<file path="config.mk">
export PLATFORM = asap7
export DESIGN_NAME = mem_arbiter
export DESIGN_NICKNAME = d
export VERILOG_FILES = /design/src/rtl/mem_arbiter.sv
export SDC_FILE = /design/constraint.sdc
export NUM_CORES = 1
export LEC_CHECK = 0
export BUFFER_PORTS_ARGS = -buffer_cell BUFx2_ASAP7_75t_R
export CAP_MARGIN = 20
export CORE_MARGIN = 0.5
export CORE_UTILIZATION = 44
export CORNER = BC
export CTS_CLUSTER_DIAMETER = 20
export DETAILED_ROUTE_END_ITERATION = 8
export MAX_ROUTING_LAYER = M5
export PLACE_DENSITY = 0.74
export SLEW_MARGIN = 20
export SYNTH_ARGS = -nofsm -noshare
export SYNTH_HDL_FRONTEND = slang
export SYNTH_SLANG_ARGS = --single-unit
</file>
<file path="constraint.sdc">
# times in ps, capacitances in fF
create_clock -name clk -period 230 [get_ports clk]
set_input_delay 0 -clock clk [delete_from_list [all_inputs] [get_ports clk]]
set_output_delay 0 -clock clk [all_outputs]
set_load 2 [all_outputs]
</file>
<file path="src/rtl/mem_arbiter.sv">
// rtl/mem_arbiter.sv - fetch/load-store memory bus arbiter, one bus transaction outstanding
//
// Purpose: merges the IFU fetch port and the LSU access port onto one request/ack,
// response-valid memory bus. Each requester has a single-entry command latch. While
// both requesters want the bus, grants alternate.
//
// Ports:
//   clk, nrst                  clock, asynchronous active-low reset
//   i_ifu_addr, i_ifu_rd       fetch command (one-cycle pulse, word aligned)
//   o_ifu_busy                 fetch outstanding
//   o_ifu_rdat                 last fetched word
//   o_ifu_err_align            one-cycle pulse for a misaligned fetch
//   o_ifu_err_bus              one-cycle pulse for a fetch bus error
//   i_lsu_addr, i_lsu_cmd      load/store command (one-cycle pulse)
//   i_lsu_rnw, i_lsu_wdat      direction and write data
//   i_lsu_be                   byte enables
//   o_lsu_busy                 access outstanding
//   o_lsu_rdat                 last read data
//   o_lsu_err_bus              one-cycle pulse for a bus error
//   o_bus_req, o_bus_addr      bus command valid and address
//   o_bus_wdat, o_bus_be       bus write data and byte enables
//   o_bus_rnw                  bus direction
//   i_bus_ack                  command accepted
//   i_bus_rsp_valid            response valid
//   i_bus_rsp_err, i_bus_rdat  response error flag and read data
module mem_arbiter #(
  parameter int ADDR_WIDTH = 32,
  parameter int DATA_WIDTH = 32
) (
  input  logic                    clk,
  input  logic                    nrst,
  input  logic [ADDR_WIDTH-1:0]   i_ifu_addr,
  input  logic                    i_ifu_rd,
  output logic                    o_ifu_busy,
  output logic [DATA_WIDTH-1:0]   o_ifu_rdat,
  output logic                    o_ifu_err_align,
  output logic                    o_ifu_err_bus,
  input  logic [ADDR_WIDTH-1:0]   i_lsu_addr,
  input  logic                    i_lsu_cmd,
  input  logic                    i_lsu_rnw,
  input  logic [DATA_WIDTH-1:0]   i_lsu_wdat,
  input  logic [DATA_WIDTH/8-1:0] i_lsu_be,
  output logic                    o_lsu_busy,
  output logic [DATA_WIDTH-1:0]   o_lsu_rdat,
  output logic                    o_lsu_err_bus,
  output logic [ADDR_WIDTH-1:0]   o_bus_addr,
  output logic [DATA_WIDTH-1:0]   o_bus_wdat,
  output logic [DATA_WIDTH/8-1:0] o_bus_be,
  output logic                    o_bus_rnw,
  output logic                    o_bus_req,
  input  logic                    i_bus_ack,
  input  logic                    i_bus_rsp_valid,
  input  logic                    i_bus_rsp_err,
  input  logic [DATA_WIDTH-1:0]   i_bus_rdat
);

  localparam int BE_WIDTH = DATA_WIDTH / 8;

  typedef enum logic [2:0] {
    IDLE,
    IFU_REQ,
    IFU_RSP,
    LSU_REQ,
    LSU_RSP
  } state_t;

  state_t state, state_nx;

  logic                  ifu_pend;
  logic [ADDR_WIDTH-1:0] ifu_addr_q;
  logic                  lsu_pend;
  logic [ADDR_WIDTH-1:0] lsu_addr_q;
  logic                  lsu_rnw_q;
  logic [DATA_WIDTH-1:0] lsu_wdat_q;
  logic [BE_WIDTH-1:0]   lsu_be_q;
  logic                  last_lsu;   // 1 when the LSU received the most recent grant

  logic ifu_misalign;
  logic ifu_accept;
  logic lsu_accept;
  logic ifu_want;
  logic lsu_want;
  logic grant_lsu;
  logic arb_now;

  // A pulse from a requester that is already pending is dropped outright,
  // including a misaligned one (no alignment error for a dropped pulse).
  assign ifu_misalign = (i_ifu_addr[1:0] != 2'b00);
  assign ifu_accept   = i_ifu_rd & ~ifu_pend & ~ifu_misalign;
  assign lsu_accept   = i_lsu_cmd & ~lsu_pend;

  // Arbitration sees a pulse on the same edge it is latched, so an idle
  // arbiter raises o_bus_req the cycle after the pulse.
  assign ifu_want  = ifu_pend | ifu_accept;
  assign lsu_want  = lsu_pend | lsu_accept;
  assign grant_lsu = lsu_want & (~ifu_want | ~last_lsu);
  assign arb_now   = (state == IDLE) & (ifu_want | lsu_want);

  assign o_ifu_busy = ifu_pend;
  assign o_lsu_busy = lsu_pend;

  always_ff @(posedge clk or negedge nrst) begin
    if (!nrst) begin
      state <= IDLE;
    end else begin
      state <= state_nx;
    end
  end

  always_comb begin
    state_nx   = state;
    o_bus_req  = 1'b0;
    o_bus_addr = '0;
    o_bus_wdat = '0;
    o_bus_be   = '0;
    o_bus_rnw  = 1'b0;
    case (state)
      IDLE: begin
        if (ifu_want | lsu_want) begin
          state_nx = grant_lsu ? LSU_REQ : IFU_REQ;
        end
      end
      IFU_REQ: begin
        o_bus_req  = 1'b1;
        o_bus_addr = ifu_addr_q;
        o_bus_be   = '1;
        o_bus_rnw  = 1'b1;
        if (i_bus_ack) begin
          state_nx = IFU_RSP;
        end
      end
      IFU_RSP: begin
        if (i_bus_rsp_valid) begin
          state_nx = IDLE;
        end
      end
      LSU_REQ: begin
        o_bus_req  = 1'b1;
        o_bus_addr = lsu_addr_q;
        o_bus_wdat = lsu_wdat_q;
        o_bus_be   = lsu_be_q;
        o_bus_rnw  = lsu_rnw_q;
        if (i_bus_ack) begin
          state_nx = LSU_RSP;
        end
      end
      LSU_RSP: begin
        if (i_bus_rsp_valid) begin
          state_nx = IDLE;
        end
      end
      default: state_nx = IDLE;
    endcase
  end

  always_ff @(posedge clk or negedge nrst) begin
    if (!nrst) begin
      ifu_pend        <= 1'b0;
      ifu_addr_q      <= '0;
      lsu_pend        <= 1'b0;
      lsu_addr_q      <= '0;
      lsu_rnw_q       <= 1'b0;
      lsu_wdat_q      <= '0;
      lsu_be_q        <= '0;
      last_lsu        <= 1'b0;
      o_ifu_rdat      <= '0;
      o_lsu_rdat      <= '0;
      o_ifu_err_align <= 1'b0;
      o_ifu_err_bus   <= 1'b0;
      o_lsu_err_bus   <= 1'b0;
    end else begin
      o_ifu_err_align <= i_ifu_rd & ~ifu_pend & ifu_misalign;
      o_ifu_err_bus   <= 1'b0;
      o_lsu_err_bus   <= 1'b0;

      if (ifu_accept) begin
        ifu_pend   <= 1'b1;
        ifu_addr_q <= i_ifu_addr;
      end
      if (lsu_accept) begin
        lsu_pend   <= 1'b1;
        lsu_addr_q <= i_lsu_addr;
        lsu_rnw_q  <= i_lsu_rnw;
        lsu_wdat_q <= i_lsu_wdat;
        lsu_be_q   <= i_lsu_be;
      end

      if (arb_now) begin
        last_lsu <= grant_lsu;
      end

      // Completion never coincides with an accept for the same requester:
      // the requester is pending throughout its own transaction.
      if ((state == IFU_RSP) && i_bus_rsp_valid) begin
        ifu_pend      <= 1'b0;
        o_ifu_rdat    <= i_bus_rsp_err ? '0 : i_bus_rdat;
        o_ifu_err_bus <= i_bus_rsp_err;
      end
      if ((state == LSU_RSP) && i_bus_rsp_valid) begin
        lsu_pend      <= 1'b0;
        o_lsu_err_bus <= i_bus_rsp_err;
        if (lsu_rnw_q) begin
          o_lsu_rdat <= i_bus_rsp_err ? '0 : i_bus_rdat;
        end
      end
    end
  end

endmodule

</file>
==> out/summary.txt, run 1 <==
YOSYS
--------------------------------------------------------------------------------------------------------
Post-synthesis cell type count                                                                        32
Yosys synthesis warning count                                                                          1
Synthesized area per cell                                                                     0.155 um^2
Post-synthesis instance area                                                                    119 um^2
Post-synthesis sequential element count                                                              174
Seq/Total Area, Yosys                                                                              0.554
Count of mapped cells out of synthesis                                                               767
Share of Yosys cell area claimed by the top area cell type                                         0.554
Main flop type after synthesis                                                              DFFASRHQNx1_ASAP7_75t_R
Top post-synthesis cells by area                                                            DFFASRHQNx1_ASAP7_75t_R 55%, NOR2x1_ASAP7_75t_R 12%, AO21x1_ASAP7_75t_R 9.8%
Asr flop ratio synth                                                                                1.00
Leading area contributor after synthesis                                                    DFFASRHQNx1_ASAP7_75t_R

TIMING
--------------------------------------------------------------------------------------------------------
Count of pins over their slew limit                                                                    0
Post-layout min period                                                                            227 ps
Worst-case clock skew                                                                            4.75 ps
Final setup violation count                                                                            0
Final count of hold timing violations                                                                 47
Achievable frequency                                                                            4410 MHz
RSZ-0062 raised after global routing                                                                 yes
Final worst-path cycle share                                                                       0.986
Worst-margin pin slew                                                                             135 ps
Final critical-path setup slack                                                                  3.22 ps
Hold Slack                                                                                      -15.2 ps
Max-Slew Margin vs Limit                                                                           0.579

CRITICAL PATH
--------------------------------------------------------------------------------------------------------
Data arrival time of the critical path                                                            227 ps
Number of cells on the worst reg-to-reg path                                                           8
Terminus of the critical flop-to-flop path                                                  o_ifu_rdat[3]
Sequence of cells on the critical path                                                      OR3x4 > BUFx6f > NOR2x1 > BUFx2
Required time of the critical path                                                                230 ps
Worst reg2reg setup slack                                                                           8 ps
Critical path launch point type                                                                     flop
Cell type of the slowest stage on the worst timing path                                     DFFASRHQNx1_ASAP7_75t_R
Worst Setup Path Type                                                                            reg2out
Critical Path Sink Type                                                                     primary output
Origin of the critical flop-to-flop path                                                        state[0]
Maximum fanout encountered on the critical timing path                                                12
CP peak stage delay                                                                                57 ps

PLACE
--------------------------------------------------------------------------------------------------------
HPWL Detailed                                                                                    1920 um
Port-buffer cells                                                                                    278
Post-placement setup slack                                                                       30.5 ps
Final weighted congestion of routability-driven global placement                                   0.604

GLOBAL ROUTING
--------------------------------------------------------------------------------------------------------
Overflow after GRT                                                                                     0
Total routing resource utilization after global routing                                            0.155
Maximum number of pins on one net before global-route repair                                          46
Global-route wire length before repair                                                           4660 um
Number of global-route vias before repair                                                           9582

POWER AND IR DROP
--------------------------------------------------------------------------------------------------------
Areal power density over the cells                                                          34400 nW/um^2
Relative contribution of combinational cells to total power                                        0.502
Clock group share of total power                                                                   0.144
Net load switching power                                                                       0.00258 W
Power consumption                                                                              0.00689 W
Sw Share                                                                                           0.375
Sequential power share                                                                             0.354
Pint                                                                                           0.00431 W
Peak ir drop on the vdd network                                                                  18.1 mV
Leakage                                                                                          99.8 nW

CLOCKING
--------------------------------------------------------------------------------------------------------
Cts bufs inserted                                                                                     17
Clock tree from TritonCTS                                                                           done
Source-to-sink clock delay at the later pin of the worst-skew pair                                 64 ps
Maximum buffer depth of the clock tree                                                                 2
CTS HTree Levels                                                                                       4
Post-CTS clock slew at the launch and capture registers of the worst setup and hold paths          15 ps
Total number of clock tree sinks                                                                     174
Buffer type at the clock tree root                                                          BUFx4_ASAP7_75t_R

ROUTING
--------------------------------------------------------------------------------------------------------
Routed vias                                                                                        11900
Number of antenna-violating nets in the routed design                                                  0
Initial DRC count                                                                                    261
Iteration count of the initial detailed-routing pass                                                   4
Detail-routed via count per cell                                                                    6.08
Post-DR wirelength/cell                                                                          1.91 um
Post-detailed-routing wire length                                                                3740 um
# DRC                                                                                                  0

CELLS AND AREA
--------------------------------------------------------------------------------------------------------
Commonest non-fill, non-tap cells in the layout                                             864 x BUFx2_ASAP7_75t_R, 174 x DFFASRHQNx1_ASAP7_75t_R, 174 x TIEHIx1_ASAP7_75t_R, 168 x NOR2x1_ASAP7_75t_R, 133 x AO21x1_ASAP7_75t_R
Ant. Diodes                                                                                            0
Post-layout nets                                                                                    1965
Ratio of cells with drive above 1 in the final layout                                              0.562
Layout overhead on the synthesized area                                                            68.5%
Most common cell after layout, fill and taps aside                                          BUFx2_ASAP7_75t_R
Post-layout util                                                                                   0.757

HOLD PATH
--------------------------------------------------------------------------------------------------------
Number of stages on the worst hold path                                                                5
Worst min-delay path class                                                                        in2reg
Worst hold start                                                                            i_lsu_wdat[10]
Worst hold path endpoint                                                                    lsu_wdat_q[10]

DIE
--------------------------------------------------------------------------------------------------------
X dimension of the die                                                                           17.4 um
Core Rows                                                                                             60
Die footprint                                                                                   304 um^2
Initial cell density of the core                                                                   0.449
Core area                                                                                       265 um^2
I/O pins                                                                                             279
Vert. Die Dim                                                                                    17.4 um

OUTCOME
--------------------------------------------------------------------------------------------------------
Failing checks                                                                               hold timing
Status                                                                                      finished with violations

JOB
--------------------------------------------------------------------------------------------------------
Max-capacitance violation count                                                                        0

## logic make-up after synthesis
| family | count (synthesis) | share of synthesized area |
|---|---|---|
| AND/OR/NAND/NOR | 253 | 0.190 |
| buffers and inverters | 128 | 0.0756 |
| AO/OA/AOI/OAI | 211 | 0.180 |
| other | 1 | 0.000367 |
| flip-flops | 174 | 0.554 |
## stage by stage
step / instances / cell area (um^2) / setup TNS [ps]
after floorplan: 940 / 127 / 0
after global placement: 1311 / 148 / 0
after detailed placement: 1311 / 148 / 0
after CTS: 1624 / 176 / 0
after global routing: 1957 / 201 / -72.2
final: 1957 / 201 / 0
## power by group through the flow
stage | clock [W] | sequential (W) | combinational, W
2_1_floorplan | 0 | 0.00237 | 0.00194
3_3_place_gp | 0 | 0.00246 | 0.00249
3_5_place_dp | 0 | 0.00245 | 0.00253
4_1_cts | 0.000992 | 0.00241 | 0.00302
5_1_grt | 0.00103 | 0.00247 | 0.00358
6_report | 0.000994 | 0.00244 | 0.00346
## repair_timing
item	4_1_cts	5_1_grt
hold buffers	271	328
resized for setup	1	20
pin swaps	1	9
setup buffers	9	4
gates cloned	2	1
setup endpoints to repair	64	49
endpoints found under the hold margin	217	214
## worst max path at each step
stage / end / startpoint
floorplan: o_lsu_rdat[0] / state[1]
global placement: o_bus_addr[19] / state[2]
detailed placement: o_bus_addr[19] / state[2]
CTS: o_bus_addr[27] / state[1]
global route: o_bus_addr[19] / state[1]
finish: o_bus_wdat[4] / state[1]
## worst max-delay path: cells and delay by family, from the launching register on
family,cells,cell delay (ps)
DFF,1,57
and+or+nand+nor,2,59
buffers and inverters,2,38
## flip-flops by register name, indices dropped and copies added (netlist names)
signal	count
lsu_wdat_q	32
last_lsu	1
lsu_addr_q	32
state	3
lsu_rnw_q	1
o_ifu_err_align	1
o_lsu_err_bus	1
o_lsu_rdat	32
lsu_be_q	4
o_ifu_busy	1
o_ifu_rdat	32
o_lsu_busy	1
ifu_addr_q	32
o_ifu_err_bus	1
## Yosys cell counts, types with 5 or more instances
cell type and number:
OA21x2_ASAP7_75t_R 33, BUFx2_ASAP7_75t_R 23, OAI22x1_ASAP7_75t_R 32, NAND2x1_ASAP7_75t_R 37, NOR2x1_ASAP7_75t_R 168, AOI21x1_ASAP7_75t_R 7, DFFASRHQNx1_ASAP7_75t_R 174, BUFx6f_ASAP7_75t_R 8
BUFx12f_ASAP7_75t_R 5, AO21x1_ASAP7_75t_R 133, BUFx3_ASAP7_75t_R 14, INVx1_ASAP7_75t_R 73, AND2x2_ASAP7_75t_R 36
## layout make-up
| class | count | area (um^2) |
|---|---|---|
| clock buffers | 17 | 3.37 |
| fillers | 1013 | 64.5 |
| inverters | 76 | 3.38 |
| flip-flops and latches | 174 | 66.0 |
| clock inverters | 14 | 3.27 |
| well taps | 120 | 3.50 |
| repair buffers | 916 | 69.0 |
| tie cells | 174 | 7.61 |
| multi-input cells | 466 | 44.5 |
## layer usage
layer  vias to the layer above  global-route usage  routed length, um
M7                           -                   -                  0
M6                           0                   -                  0
M5                           0              0.0355                174
M4                         202              0.0378                487
M3                        1098               0.242               1980
M2                        6202               0.271               1100
M1                        4390                   -                  -
Note: power is estimated with default switching activity, not from simulation.
==> run 2: changes to the inputs <==
==> constraint.sdc (replaced) <==
# times in ps, capacitances in fF
create_clock -name clk -period 270 [get_ports clk]
set_input_delay 0 -clock clk [delete_from_list [all_inputs] [get_ports clk]]
set_output_delay 0 -clock clk [all_outputs]
set_load 2 [all_outputs]
==> run 2 against run 1 <==
Clock skew rose by 0.11 ps. Flip-flop and latch count stayed put. Clock-buffer cell count unchanged. Sequential power down 15%. Critical endpoint is now o_bus_addr[22]. Register-to-register slack improved by 39 ps. The flow still finishes with violations (hold timing).
==> out/summary.txt, run 2 (synthesized netlist as in run 1, its figures left out) <==
CLOCKING
--------------------------------------------------------------------------------------------------------
Source-to-sink clock delay at the later pin of the worst-skew pair                                 64 ps   about the same
CTS HTree Levels                                                                                       4   unchanged
Post-cts gate resize count                                                                             0   -1
Total number of clock tree sinks                                                                     174   unchanged
Buffer type at the clock tree root                                                          BUFx4_ASAP7_75t_R
Post-CTS clock slew at the launch and capture registers of the worst setup and hold paths          16 ps   about the same
Cts bufs inserted                                                                                     17   unchanged
Clock tree from TritonCTS                                                                           done
Maximum buffer depth of the clock tree                                                                 2   unchanged

DIE
--------------------------------------------------------------------------------------------------------
I/O pins                                                                                             279   unchanged
Core area                                                                                       265 um^2   unchanged
X dimension of the die                                                                           17.4 um   unchanged
Core Rows                                                                                             60   unchanged
Die footprint                                                                                   304 um^2   unchanged
Initial cell density of the core                                                                   0.449   unchanged
Vert. Die Dim                                                                                    17.4 um   unchanged

TIMING
--------------------------------------------------------------------------------------------------------
Final count of hold timing violations                                                                 51   +8.5%
Final worst-path cycle share                                                                       0.968
Total negative slack for setup checks                                                               0 ps   unchanged
RSZ-0062 raised after global routing                                                                  no
Hold Slack                                                                                      -15.5 ps   -0.290 ps
Worst-case clock skew                                                                            4.86 ps   +0.109 ps
Post-layout min period                                                                            261 ps
Worst-margin pin slew                                                                             164 ps   +29.5 ps
Max-Slew Margin vs Limit                                                                           0.487   -0.0922
Final critical-path setup slack                                                                  8.74 ps   +5.52 ps
Achievable frequency                                                                            3830 MHz
Final setup violation count                                                                            0   unchanged
Count of pins over their slew limit                                                                    0   unchanged

CRITICAL PATH
--------------------------------------------------------------------------------------------------------
Start point of the critical path                                                                state[1]
Worst reg2reg setup slack                                                                          47 ps   +39 ps
Critical Path Sink Type                                                                     primary output
Maximum fanout encountered on the critical timing path                                                33   +21
Terminus of the critical flop-to-flop path                                                  o_ifu_rdat[6]
Required time of the critical path                                                                270 ps   +40 ps
Origin of the critical flop-to-flop path                                                        state[2]
End of the critical path                                                                    o_bus_addr[22]
Critical path launch point type                                                                     flop
Worst Setup Path Type                                                                            reg2out
Data arrival time of the critical path                                                            261 ps   +34 ps
Number of cells on the worst reg-to-reg path                                                           7   -1

HOLD PATH
--------------------------------------------------------------------------------------------------------
Worst hold start                                                                            i_bus_rsp_err
Number of stages on the worst hold path                                                                5   unchanged
Worst min-delay path class                                                                        in2reg

PLACE
--------------------------------------------------------------------------------------------------------
Placed Instance Area                                                                            147 um^2   -0.71%
Post-placement setup slack                                                                       57.2 ps   +26.8 ps
HPWL Detailed                                                                                    1900 um   -1.1%
Port-buffer cells                                                                                    278   unchanged
Number of cells in the design after placement                                                       1305   -0.46%
Final weighted congestion of routability-driven global placement                                   0.604   about the same

GLOBAL ROUTING
--------------------------------------------------------------------------------------------------------
Total routing resource utilization after global routing                                            0.149   -0.00651
Overflow after GRT                                                                                     0   unchanged
Number of global-route vias before repair                                                           9188   -4.1%
Maximum number of pins on one net before global-route repair                                          51   +11%
Global-route wire length before repair                                                           4490 um   -3.7%

ROUTING
--------------------------------------------------------------------------------------------------------
Detail-routed via count per cell                                                                    6.06   -0.24%
Routed vias                                                                                        11700   -1.3%
Iteration count of the initial detailed-routing pass                                                   4   unchanged
Initial DRC count                                                                                    274   +5.0%
Post-detailed-routing wire length                                                                3640 um   -2.7%
# DRC                                                                                                  0   unchanged
Number of antenna-violating nets in the routed design                                                  0   unchanged
Post-DR wirelength/cell                                                                          1.88 um   -1.6%

OUTCOME
--------------------------------------------------------------------------------------------------------
Status                                                                                      finished with violations
Failing checks                                                                               hold timing

POWER AND IR DROP
--------------------------------------------------------------------------------------------------------
Net load switching power                                                                       0.00217 W   -16%
Relative contribution of combinational cells to total power                                        0.492   -0.010
Peak ir drop on the vdd network                                                                  13.2 mV   -27%
Areal power density over the cells                                                          29100 nW/um^2   -15%
Clock group share of total power                                                                   0.147   +0.003
Sequential power share                                                                             0.360   +0.006
Sw Share                                                                                           0.377   +0.00200
Pint                                                                                           0.00359 W   -17%
Leakage                                                                                          96.3 nW   -3.5%

CELLS AND AREA
--------------------------------------------------------------------------------------------------------
Fillers                                                                                             1053   +3.9%
Final std cells w/o fill                                                                            1936   -1.1%
Finished Cell Area                                                                              198 um^2   -1.4%
Post-layout util                                                                                   0.746   -0.0106
Ratio of cells with drive above 1 in the final layout                                              0.557   -0.00561
Ant. Diodes                                                                                            0   unchanged
Commonest non-fill, non-tap cells in the layout                                             870 x BUFx2_ASAP7_75t_R, 174 x DFFASRHQNx1_ASAP7_75t_R, 174 x TIEHIx1_ASAP7_75t_R, 168 x NOR2x1_ASAP7_75t_R, 133 x AO21x1_ASAP7_75t_R
Area used by multi-input combinational logic                                                   44.3 um^2   -0.26%
Most common cell after layout, fill and taps aside                                          BUFx2_ASAP7_75t_R
Register cell area after layout                                                                66.0 um^2   unchanged
Layout overhead on the synthesized area                                                            66.1%
Post-layout nets                                                                                    1944   -1.1%

JOB
--------------------------------------------------------------------------------------------------------
Max-capacitance violation count                                                                        0   unchanged

[run 2: cell count changes in the layout (fill, tap and decap cells not counted), sizes merged]
| cell | change |
|---|---|
| BUF | -20 |
| OR3 | -1 |
[run 2: cell type report]
class / count / area share
clock buffer: 17 / 0.0170
clock inverter: 14 / 0.0169
multi-input combinational: 465 / 0.224
sequential: 174 / 0.334
tap: 120 / 0.0177
tie: 174 / 0.0385
inverter: 76 / 0.0171
timing repair buffer: 896 / 0.335
[run 2: power groups by stage]
stage / combinational, W / sequential, W / clock, W
CTS: 0.00251 / 0.00206 / 0.000849
floorplan: 0.00165 / 0.00202 / 0
detailed placement: 0.00213 / 0.00209 / 0
global placement: 0.00210 / 0.00209 / 0
finish: 0.00283 / 0.00207 / 0.000846
global route: 0.00293 / 0.00209 / 0.000878
[run 2: layer usage]
metal,share of wire,up-vias,wire length (um),GRT usage
M5,0.041,0,149,0.0318
M2,0.30,6169,1100,0.274
M3,0.53,1032,1930,0.223
M6,0,0,0,-
M7,0,-,0,-
M4,0.13,189,458,0.0355
M1,-,4346,-,-
[run 2: how the worst min path moves through the flow]
stage / endpoint / slack [ps]
after floorplan: ifu_addr_q[0] / -17
after global placement: lsu_wdat_q[10] / 15
after detailed placement: lsu_wdat_q[10] / 15
after CTS: lsu_be_q[2] / -51
after global routing: lsu_addr_q[2] / -18
final: o_lsu_err_bus / -15
[run 2: repair_timing]
item / 4_1_cts / 5_1_grt
gates cloned: 1 / 0
setup buffers: 3 / 3
pin swaps: 1 / 0
hold endpoints to repair: 232 / 174
endpoints found under the setup margin: 33 / 33
hold buffers: 269 / 324
[run 2: worst max-delay path, stage by stage (launching register included)]
cell                     delay [ps]
DFFASRHQNx1_ASAP7_75t_R          48
BUFx3_ASAP7_75t_R                19
INVx3_ASAP7_75t_R                11
OR3x1_ASAP7_75t_R                24
BUFx6f_ASAP7_75t_R               19
OAI22x1_ASAP7_75t_R              24
BUFx2_ASAP7_75t_R                20
[run 2: stage by stage]
stage	hold WS [ps]	total power [W]
after floorplan	-16.9	0.00367
after global placement	14.9	0.00419
after detailed placement	15.0	0.00421
after CTS	-51.4	0.00542
after global routing	-17.6	0.00590
final	-15.5	0.00575
